--- src/rtl/trap_sequencer.sv ---
// trap_sequencer: central trap controller for the core.
// Picks one synchronous exception by fixed priority (source 0 highest),
// captures mepc/mcause/mtval, flushes the pipeline, waits for it to drain
// and redirects fetch to mtvec. An mret takes the same path towards mepc.
// Optional macro TRAP_SEQ_COUNT_EN adds a saturating accepted-trap counter;
// without it trap_count_o is tied to zero.
module trap_sequencer #(
    parameter int              XLEN        = 32,
    parameter int              NUM_SRC     = 4,
    parameter logic [XLEN-1:0] MTVEC_RESET = 'h100
) (
    input  logic                    clk,
    input  logic                    reset_n,
    input  logic [NUM_SRC-1:0]      exc_valid_i,
    input  logic [NUM_SRC*5-1:0]    exc_cause_i,
    input  logic [NUM_SRC*XLEN-1:0] exc_pc_i,
    input  logic [NUM_SRC*XLEN-1:0] exc_tval_i,
    input  logic                    mret_i,
    input  logic                    pipe_empty_i,
    input  logic                    redirect_ready_i,
    input  logic                    csr_we_i,
    input  logic [1:0]              csr_sel_i,
    input  logic [XLEN-1:0]         csr_wdata_i,
    output logic [NUM_SRC-1:0]      exc_ack_o,
    output logic                    flush_o,
    output logic                    redirect_valid_o,
    output logic [XLEN-1:0]         redirect_pc_o,
    output logic                    trap_busy_o,
    output logic [XLEN-1:0]         mtvec_o,
    output logic [XLEN-1:0]         mepc_o,
    output logic [XLEN-1:0]         mcause_o,
    output logic [XLEN-1:0]         mtval_o,
    output logic [31:0]             trap_count_o
);

    typedef enum logic [1:0] {
        IDLE,
        FLUSH,
        REDIRECT
    } state_t;

    state_t state;

    logic [XLEN-1:0]    target;
    logic [XLEN-1:0]    mtvec;
    logic [XLEN-1:0]    mepc;
    logic [XLEN-1:0]    mcause;
    logic [XLEN-1:0]    mtval;

    logic               any_exc;
    logic               accept_exc;
    logic [NUM_SRC-1:0] win_onehot;
    logic [4:0]         win_cause;
    logic [XLEN-1:0]    win_pc;
    logic [XLEN-1:0]    win_tval;

    // Fixed-priority select: scanning downwards leaves the lowest set index as winner
    always_comb begin
        any_exc    = 1'b0;
        win_onehot = '0;
        win_cause  = '0;
        win_pc     = '0;
        win_tval   = '0;
        for (int k = NUM_SRC - 1; k >= 0; k--) begin
            if (exc_valid_i[k]) begin
                any_exc       = 1'b1;
                win_onehot    = '0;
                win_onehot[k] = 1'b1;
                win_cause     = exc_cause_i[k*5 +: 5];
                win_pc        = exc_pc_i[k*XLEN +: XLEN];
                win_tval      = exc_tval_i[k*XLEN +: XLEN];
            end
        end
    end

    assign accept_exc = (state == IDLE) && any_exc;

    assign mtvec_o  = mtvec;
    assign mepc_o   = mepc;
    assign mcause_o = mcause;
    assign mtval_o  = mtval;

    // Trap FSM with CSR file; capture is written after the CSR write so it wins on a clash
    always_ff @(posedge clk or negedge reset_n) begin
        if (!reset_n) begin
            state            <= IDLE;
            exc_ack_o        <= '0;
            flush_o          <= 1'b0;
            redirect_valid_o <= 1'b0;
            redirect_pc_o    <= '0;
            trap_busy_o      <= 1'b0;
            target           <= '0;
            mtvec            <= MTVEC_RESET;
            mepc             <= '0;
            mcause           <= '0;
            mtval            <= '0;
        end else begin
            exc_ack_o <= '0;

            if (csr_we_i) begin
                case (csr_sel_i)
                    2'd0:    mtvec  <= {csr_wdata_i[XLEN-1:2], 2'b00};
                    2'd1:    mepc   <= csr_wdata_i;
                    2'd2:    mcause <= csr_wdata_i;
                    default: mtval  <= csr_wdata_i;
                endcase
            end

            case (state)
                IDLE: begin
                    if (accept_exc) begin
                        exc_ack_o   <= win_onehot;
                        mepc        <= win_pc;
                        mtval       <= win_tval;
                        mcause      <= {{(XLEN-5){1'b0}}, win_cause};
                        target      <= mtvec;
                        flush_o     <= 1'b1;
                        trap_busy_o <= 1'b1;
                        state       <= FLUSH;
                    end else if (mret_i) begin
                        target      <= mepc;
                        flush_o     <= 1'b1;
                        trap_busy_o <= 1'b1;
                        state       <= FLUSH;
                    end
                end
                FLUSH: begin
                    if (pipe_empty_i) begin
                        flush_o          <= 1'b0;
                        redirect_valid_o <= 1'b1;
                        redirect_pc_o    <= target;
                        state            <= REDIRECT;
                    end
                end
                REDIRECT: begin
                    if (redirect_ready_i) begin
                        redirect_valid_o <= 1'b0;
                        trap_busy_o      <= 1'b0;
                        state            <= IDLE;
                    end
                end
                default: begin
                    state <= IDLE;
                end
            endcase
        end
    end

`ifdef TRAP_SEQ_COUNT_EN
    logic [31:0] trap_count;

    // Saturating count of accepted exceptions; mret does not count
    always_ff @(posedge clk or negedge reset_n) begin
        if (!reset_n) begin
            trap_count <= '0;
        end else if (accept_exc && (trap_count != 32'hFFFF_FFFF)) begin
            trap_count <= trap_count + 32'd1;
        end
    end

    assign trap_count_o = trap_count;
`else
    assign trap_count_o = 32'd0;
`endif

endmodule

--- config.mk ---
export PLATFORM = asap7
export DESIGN_NAME = trap_sequencer
export DESIGN_NICKNAME = d
export VERILOG_FILES = /design/src/rtl/trap_sequencer.sv
export SDC_FILE = /design/constraint.sdc
export NUM_CORES = 1
export LEC_CHECK = 0
export BUFFER_PORTS_ARGS = -buffer_cell BUFx2_ASAP7_75t_R
export CAP_MARGIN = 30
export CORE_MARGIN = 2.5
export CORE_UTILIZATION = 25
export CORNER = BC
export CTS_CLUSTER_SIZE = 8
export DETAILED_ROUTE_END_ITERATION = 8
export GPL_ROUTABILITY_DRIVEN = 1
export GPL_TIMING_DRIVEN = 0
export PLACE_DENSITY = 0.5
export SYNTH_ARGS = -nofsm -noshare
export SYNTH_HDL_FRONTEND = slang
export SYNTH_SLANG_ARGS = --single-unit
--- constraint.sdc ---
# times in ps, capacitances in fF
create_clock -name clk -period 550 [get_ports clk]
set_clock_uncertainty 5 [all_clocks]
set_input_delay 82.5 -clock clk [delete_from_list [all_inputs] [get_ports clk]]
set_output_delay 82.5 -clock clk [all_outputs]
set_load 3 [all_outputs]
==> key figures, run 1 <==
Die
  • Ports: around 520
  • Core footprint: about 700 um^2
  • Die W: between 30 and 40 um
  • FP Rows: just under 100
  • Initial core utilization: about a quarter
  • Die height: approximately 32 um
  • Die area: between 900 and 1000 um^2

Clock tree
  • Latest clock arrival within the worst-skew pair: between 60 and 70 ps
  • Clk buf depth: 2
  • H-tree level count: 4
  • Post-CTS Setup Bufs: 0
  • Clock buffer count from CTS: 17
  • Clock sink count: between 150 and 200
  • CTS resizes: 0
  • Clock tree from TritonCTS: built
  • CTS Hold Bufs: 0
  • Clk slew on worst S/H paths: 15 ps
  • CTS Root Cell: BUFx8

Placed design
  • Buffers on Ports: between 400 and 500
  • Detail Placement HPWL: 6770 um
  • Routability cong.: roughly 0.62

Timing
  • Fmax: ~4 GHz
  • Setup TNS: 0 ps
  • Slew headroom: between 50% and 60%
  • Final Hold Viols: 0
  • Final slew viol count: 0
  • Min Clock Period, post-route: 243 ps
  • Final setup fails: 0
  • Final hold slack: between 15 and 20 ps
  • Final worst-path cycle share: between 40 and 50%
  • RSZ-0062 raised after global routing: false
  • Worst-Margin Slew: between 100 and 150 ps

GRT
  • First-pass GRT wire length: ~11000 um
  • Grt ovf: 0
  • Total Routing Usage GR: 9.45%
  • Vias in the first global route: between 10000 and 15000
  • Largest net degree at the start of global routing: between 60 and 70

Routing
  • Via/cell ratio: between 6 and 7
  • Post-DR wirelength/cell: about 3.5 um
  • M3 WL: ~3500 um
  • Vias post-DR: 16162
  • DR pass1 iterations: 4
  • DRC viols: 0
  • ANT nets after route: 0
  • Initial DRC Count: ~430
  • Routed WL: ~8000 um
  • Wire length on M2: ~2800 um
  • M4 wire len: around 1100 um

Critical path
  • Slowest cell on the critical path: DFFASRHQNx1
  • Arr. time, crit path: 155 ps
  • Worst path cell trace: INVx1 > BUFx2
  • Critical path fanouts, max: 2
  • Reg2reg start: state[1]$_DFFE_PN0P_
  • Critical Path RT: approximately 460 ps
  • Worst Setup End Kind: output port
  • CP Launch Type: flip-flop
  • Crit Path Class: reg -> out
  • Worst path bufs/invs: 2
  • CP delay by family, top: flip-flops
  • CP Launch Point: mepc_o[1]$_DFF_PN0_
  • Slowest stage delay, CP: 54 ps

Power and ir drop
  • Power density over the cells: 13900 nW/um^2
  • Leak: about 120 nW
  • IR drop worst, VDD: approximately 3.5 mV

Synthesis
  • Sequential cell area fraction in the yosys report: a little over two fifths
  • Netlist Area Pre-Place: between 150 and 200 um^2
  • Top area cells in the synthesized netlist: DFFASRHQNx1 43%, OA21x2 7.8%, AO221x1 5.4%
  • Syn avg cell area: 0.132 um^2
  • Seq cells post-synth: 199
  • Count leader, synth: INVx1
  • Synth area leader: DFFASRHQNx1
  • Async SR Flop Fraction: 100%
  • Syn Inst Count: around 1300
  • Library cells used by synthesis: 25
  • Top_reg_cell synth: DFFASRHQNx1
  • Yosys warnings: 1
  • Top-area cell type share of the netlist area: 42.6%
  • Top cells by instance count after synthesis: 205 x INVx1, 199 x DFFASRHQNx1, 136 x OA21x2

Worst hold path
  • Worst hold path class: in -> async

Cells and area
  • Net count, final: roughly 2400
  • Final antenna diode count: 0
  • Area grow syn2layout: 35.1%
  • Layout cell share with drive strength beyond 1: 48.3%

Outcome
  • Run status: finished, final reports clean

Run
  • Max cap viols: 0
placed cells by master, fill, tap and decap left out, drive strengths merged:
master,n
AO222,3
AO221,66
OR3,70
OA22,66
CKINVDC,9
INV,211
TIEHI,199
OR4,1
OR2,1
NAND2,68
TIELO,34
AND4,2
OA211,60
NOR2,63
OA21,136
OAI21,2
AO21,100
DFFASRHQN,199
BUF,650
AND2,75
AND3,73
power by group:
part           total (W)  switching [W]  internal [W]
clock           0.000590       0.000282      0.000308
combinational    0.00171       0.000866      0.000839
sequential       0.00103       0.000146      0.000887
kinds of logic (layout without fill, tap and decap cells):
logic type | Yosys count | in the layout | synth area share, %
flops | 199 | 199 | 42.6
other cells | 2 | 233 | 0.0494
simple gates | 353 | 353 | 17.6
compound gates | 433 | 433 | 28.0
buf+inv | 356 | 870 | 11.8
flip-flops by register name (all words and copies together), names as in the netlist:
signal	flops
exc_ack_o	4
flush_o	1
mcause_o	32
mepc_o	32
mtval_o	32
mtvec_o	30
redirect_pc_o	32
redirect_valid_o	1
state	2
target	32
trap_busy_o	1
final cells by class:
type | count | area [um^2]
Fill cell | 3618 | 457
Multi-Input combinational cell | 786 | 80.7
Sequential cell | 199 | 75.4
Timing Repair Buffer | 482 | 35.9
Buffer | 151 | 11.9
Tie cell | 233 | 10.2
Inverter | 205 | 8.97
Tap cell | 243 | 7.09
Clock buffer | 17 | 5.31
Clock inverter | 15 | 3.75
path summary, 6_finish.rpt:
path | slack (ps) | to | cells past startpoint
max | 307 | mepc_o[1] | 2
min | 17 | mtval_o[27]$_DFF_PN0_ | 1
min in group clk | 30 | state[1]$_DFFE_PN0P_ | 3
min reg2reg | 34 | target[0]$_DFFE_PN0P_ | 1
max in group asynchronous | 371 | redirect_pc_o[2]$_DFFE_PN0P_ | 3
max reg2reg | 336 | mepc_o[1]$_DFF_PN0_ | 7
stage by stage:
step / cells / instance area [um^2] / power [W] / util, % / worst slack, ps
after floorplan: 1574 / 187 / 0.00225 / - / 314
after global placement: 2296 / 229 / 0.00277 / 32.9 / 87.0
after detailed placement: 2299 / 230 / 0.00277 / 33.1 / 270
after CTS: 2331 / 239 / 0.00336 / 34.4 / 300
after global routing: 2331 / 239 / 0.00345 / 34.4 / 301
final: 2331 / 239 / 0.00333 / 34.4 / 307
routing by layer:
metal | global-route usage, % | vias up
M7 | 0 | -
M3 | 17.6 | 1192
M5 | 4.90 | 2
M4 | 5.52 | 361
M1 | - | 5762
M6 | 0 | 0
M2 | 18.7 | 8845
worst register-to-register path, stage delays in order, from the launching register on:
cell         delay (ps)
DFFASRHQNx1          39
BUFx2                24
AND2x4               25
NAND2x2              26
BUFx12f              27
BUFx12f              18
AO221x1              18
OA22x2               18
(Power assumes the default switching activity.)
==> run 2, diff against run 1 <==
Clock period 550 ps to 240 ps, I/O delays scaled along.
==> run 2 against run 1 <==
Against the previous run:
- worst hold slack worse by 13 ps
- utilization up 2.2 points
- largest power group unchanged
- register-to-register slack worse by 320 ps
- critical path depth up 6
- combinational power up 140%
==> key figures, run 2 (synthesized netlist as in run 1, its figures left out) <==
Outcome
  • Run status: finished, final reports clean

Timing
  • Final slew viol count: 0
  • Final setup fails: 0
  • RSZ-0062 raised after global routing: false
  • Final Hold Viols: 0
  • Slew headroom: 56.6%
  • Setup TNS: 0 ps
  • Final worst-path cycle share: between 90 and 100%
  • Min Clock Period, post-route: ~230 ps
  • Fmax: between 4 and 5 GHz
  • Worst-Margin Slew: between 100 and 150 ps

Die
  • Ports: between 500 and 600
  • Die area: roughly 1000 um^2
  • FP Rows: 97
  • Die height: around 32 um
  • Core footprint: roughly 700 um^2
  • Die W: 31.6 um
  • Initial core utilization: 25.5%

Routing
  • DRC viols: 0
  • Via/cell ratio: 6.73
  • Initial DRC Count: approximately 420
  • Post-DR wirelength/cell: roughly 3.3 um
  • M4 wire len: approximately 1100 um
  • DR pass1 iterations: 5
  • Wire length on M2: 2890 um
  • ANT nets after route: 0
  • M3 WL: 3670 um
  • Vias post-DR: roughly 17000
  • Routed WL: 8270 um

Clock tree
  • CTS Root Cell: BUFx8
  • Clk buf depth: 2
  • Clock sink count: about 200
  • H-tree level count: 4
  • Clock tree from TritonCTS: built
  • CTS resizes: 0
  • Clk slew on worst S/H paths: 13 ps
  • Latest clock arrival within the worst-skew pair: around 63 ps
  • Clock buffer count from CTS: 17

GRT
  • Grt ovf: 0
  • First-pass GRT wire length: 11300 um
  • Vias in the first global route: around 16000
  • Largest net degree at the start of global routing: 67
  • Total Routing Usage GR: around a tenth

Cells and area
  • Final instance area: around 250 um^2
  • Non-Filler Instances: roughly 2500
  • Layout cell share with drive strength beyond 1: 53.0%
  • Most frequent cells in the layout: 817 x BUFx2, 205 x INVx1, 199 x DFFASRHQNx1, 199 x TIEHIx1, 136 x OA21x2
  • Net count, final: ~2600
  • Area grow syn2layout: 43.7%
  • Final antenna diode count: 0
  • Commonest non-fill, non-tap cell in the layout: BUFx2
  • Final core occ: ~37%

Critical path
  • Worst R2R Path Depth: 8
  • CP Launch Type: flip-flop
  • Crit Path Class: reg -> reg
  • Critical Path RT: approximately 280 ps
  • Worst Setup End Kind: flip-flop
  • Critical path fanouts, max: 10
  • Arr. time, crit path: between 200 and 300 ps

Worst hold path
  • Hold path depth: 3
  • Worst hold path class: in -> reg

Power and ir drop
  • Leak: between 100 and 150 nW
  • Power density over the cells: 31000 nW/um^2
  • Power Total: 0.00788 W
  • IR drop worst, VDD: ~8 mV

Placed design
  • Routability cong.: slightly above 0.6
  • Detail Placement HPWL: just under 7000 um
  • Buffers on Ports: around 480
  • Placed cell count: around 2300
  • Cell Area, Placed: ~230 um^2

Run
  • Max cap viols: 0
[run 2: cell types whose count changed in the layout (fill, tap and decap cells not counted), sizes merged]
cell  delta
BUF    +209
[run 2: layout make-up]
cell class | instances | area, um^2
buffer | 151 | 11.9
clock buffer | 17 | 5.31
tie | 233 | 10.2
clock inverter | 15 | 3.75
sequential | 199 | 75.4
inverter | 205 | 8.97
tap | 243 | 7.09
fill | 3657 | 441
timing repair buffer | 691 | 51.2
multi-input combinational | 786 | 80.7
[run 2: layer usage]
metal	share of wire, %	GRT usage [%]
M6	0	0
M7	0	0
M2	35	19.3
M5	7.8	4.72
M4	13	5.34
M3	44	18.3
[run 2: final timing paths]
check	to	startpoint	slack (ps)
min in group asynchronous	mcause_o[22]$_DFF_PN0_	reset_n	14
min	mtvec_o[13]$_DFFE_PN0P_	csr_wdata_i[13]	4
max in group asynchronous	redirect_pc_o[2]$_DFFE_PN0P_	reset_n	104
max reg2reg	mepc_o[24]$_DFF_PN0_	state[1]$_DFFE_PN0P_	14
max	mepc_o[24]$_DFF_PN0_	state[1]$_DFFE_PN0P_	14
min reg2reg	target[0]$_DFFE_PN0P_	target[0]$_DFFE_PN0P_	34
[run 2: power breakdown]
| group | leakage, nW | internal, W | switching, W |
|---|---|---|---|
| logic | 100 | 0.00211 | 0.00205 |
| registers | 23.3 | 0.00203 | 0.000336 |
| clock network | 7.07 | 0.000707 | 0.000648 |
| total | 130 | 0.00485 | 0.00303 |
[run 2: critical path, stage by stage, from the launching register on]
cell         delay [ps]
DFFASRHQNx1          39
BUFx2                24
AND2x4               24
NAND2x2              17
BUFx3                20
BUFx3                22
AO221x1              22
BUFx2                15
OA22x2               16
[run 2: per-stage QoR]
step / hold WS [ps] / setup WS [ps]
final: 4.50 / 14.1
after CTS: 0.0286 / 6.01
after detailed placement: 35.0 / 6.02
after floorplan: 5.21 / 50.4
after global routing: 0.388 / 7.69
after global placement: 35.2 / -177
[run 2: timing repair]
action                                  in CTS  in global routing
endpoints found under the setup margin       0                  2
hold buffers                               207                  0
setup buffers                                0                  2
hold endpoints to repair                   140                  0
==> run 3, diff against run 2 <==
Clock period 240 ps to 270 ps, I/O delays scaled along.
==> run 3 against run 2 <==
Against the previous run:
- maximum frequency up 0.38%
- worst hold slack better by 0.21 ps
- clock-buffer cell count unchanged
- critical path type unchanged
- largest cell class unchanged
==> key figures, run 3 (synthesized netlist as in run 1, its figures left out) <==
Die
  • Core footprint: between 600 and 700 um^2
  • Initial core utilization: approximately a quarter
  • Die area: roughly 1000 um^2
  • Die height: approximately 32 um
  • FP Rows: 97
  • Ports: between 500 and 600
  • Die W: 31.6 um

GRT
  • First-pass GRT wire length: between 10000 and 15000 um
  • Largest net degree at the start of global routing: 67
  • Busiest grt layer: M2
  • M2 Usage GRT: between 10% and 20%
  • Total Routing Usage GR: under 10%
  • Vias in the first global route: between 15000 and 20000
  • GR Util M3: a little under a fifth
  • Grt ovf: 0
  • M4 usage: approximately 5.2%

Critical path
  • Arr. time, crit path: around 270 ps
  • R2R Path End: mepc_o[1]$_DFF_PN0_
  • CP Launch Type: flip-flop
  • Crit Path Class: reg -> reg
  • Worst Setup End Kind: flip-flop
  • R2r setup slk: between 40 and 50 ps
  • Slowest cell on the critical path: DFFASRHQNx1
  • Reg2reg start: state[1]$_DFFE_PN0P_
  • Critical Path RT: 313 ps
  • Worst R2R Path Depth: 8
  • Slowest stage delay, CP: between 30 and 40 ps
  • CP delay by family, top: buffers and inverters
  • Worst path cell trace: BUFx2 > AND2x4 > NAND2x2 > BUFx12f > BUFx12f > AO221x1 > BUFx2 > OA22x2
  • Critical path fanouts, max: 10
  • Worst path bufs/invs: 4

Cells and area
  • Area grow syn2layout: 41.6%
  • Fill count: approximately 3600
  • Net count, final: roughly 2600
  • Register area: roughly 75 um^2
  • Multi-input gate area: 80.7 um^2
  • Layout cell share with drive strength beyond 1: 51.9%
  • Commonest non-fill, non-tap cell in the layout: BUFx2
  • Most frequent cells in the layout: 769 x BUFx2, 205 x INVx1, 199 x DFFASRHQNx1, 199 x TIEHIx1, 136 x OA21x2
  • Final instance area: between 200 and 300 um^2
  • Final antenna diode count: 0

Clock tree
  • CTS Root Cell: BUFx8
  • Clock sink count: about 200
  • Latest clock arrival within the worst-skew pair: between 60 and 70 ps
  • Post-CTS Setup Bufs: 0
  • Clk buf depth: 2
  • Clk slew on worst S/H paths: ~15 ps
  • CTS resizes: 0
  • Clock tree from TritonCTS: built
  • H-tree level count: 4
  • Clock buffer count from CTS: 17

Power and ir drop
  • Power density over the cells: roughly 28000 nW/um^2
  • Leak: about 130 nW
  • Power Total: 0.00693 W
  • IR drop worst, VDD: ~7 mV

Timing
  • Slew headroom: 54.9%
  • Final setup fails: 0
  • Final worst-path cycle share: around 83%
  • Final hold slack: 4.71 ps
  • RSZ-0062 raised after global routing: false
  • Setup TNS: 0 ps
  • Fmax: roughly 4.4 GHz
  • Worst-Margin Slew: ~140 ps
  • Min Clock Period, post-route: between 200 and 250 ps
  • Final setup margin: ~45 ps
  • Final Hold Viols: 0
  • Final slew viol count: 0

Placed design
  • Cell Area, Placed: around 230 um^2
  • Pre-CTS setup slack: 31.5 ps
  • Detail Placement HPWL: roughly 6800 um
  • Buffers on Ports: between 400 and 500
  • Routability cong.: approximately 0.62

Routing
  • ANT nets after route: 0
  • DR pass1 iterations: 4
  • Via/cell ratio: just under 7
  • Post-DR wirelength/cell: ~3.3 um
  • Routed WL: between 8000 and 9000 um
  • Vias post-DR: around 17000
  • DRC viols: 0
  • Initial DRC Count: a little over 400

Run
  • Max cap viols: 0

Worst hold path
  • Hold path depth: 3
  • Endpoint, Worst Hold: mtval_o[12]$_DFF_PN0_
  • Worst hold path class: in -> reg
  • Hold path startpoint: exc_tval_i[12]

Outcome
  • Run status: finished, final reports clean
[run 3: metrics by stage]
step,cells,utilization (%)
2_1_floorplan,1574,-
3_3_place_gp,2296,32.9
3_5_place_dp,2299,33.1
4_1_cts,2486,36.0
5_1_grt,2490,36.1
6_report,2490,36.1
[run 3: area by class of cell]
cell class	count	area share, %
well taps	243	2.82
flip-flops and latches	199	30.1
clock buffers	17	2.12
inverters	205	3.57
clock inverters	15	1.49
multi-input cells	786	32.2
repair buffers	641	18.9
tie cells	233	4.06
plain buffers	151	4.73
[run 3: worst max path at each step]
stage                               from                     end  cells after the start
floorplan                 exc_valid_i[3]     mepc_o[1]$_DFF_PN0_                      7
global placement                 reset_n  mtvec_o[8]$_DFFE_PN1P_                      1
detailed placement        exc_valid_i[2]   mtval_o[27]$_DFF_PN0_                      7
CTS                 state[1]$_DFFE_PN0P_     mepc_o[1]$_DFF_PN0_                      8
global route        state[1]$_DFFE_PN0P_   mtval_o[22]$_DFF_PN0_                      8
finish              state[1]$_DFFE_PN0P_     mepc_o[1]$_DFF_PN0_                      8
[run 3: repair_timing]
item | CTS | global route
hold buffers | 155 | 4
hold endpoints to repair | 133 | 4
setup endpoints to repair | 0 | 0
[run 3: metal layers]
metal / share of wire [%] / vias up / wire length (um)
M7: 0 / - / 0
M6: 0 / 0 / 0
M4: 12 / 367 / 1020
M2: 35 / 9252 / 2910
M5: 7.9 / 4 / 652
M1: - / 6080 / -
M3: 44 / 1207 / 3640
[run 3: power by group]
part | total, W | switching (W) | internal, W
logic | 0.00362 | 0.00180 | 0.00181
clock network | 0.00120 | 0.000576 | 0.000628
registers | 0.00210 | 0.000298 | 0.00181
total | 0.00693 | 0.00268 | 0.00425
[run 3: worst reg2reg max path, stage by stage (launching register included)]
cell and delay [ps]:
DFFASRHQNx1 39, BUFx2 24, AND2x4 26, NAND2x2 26
BUFx12f 26, BUFx12f 18, AO221x1 17, BUFx2 14
OA22x2 16
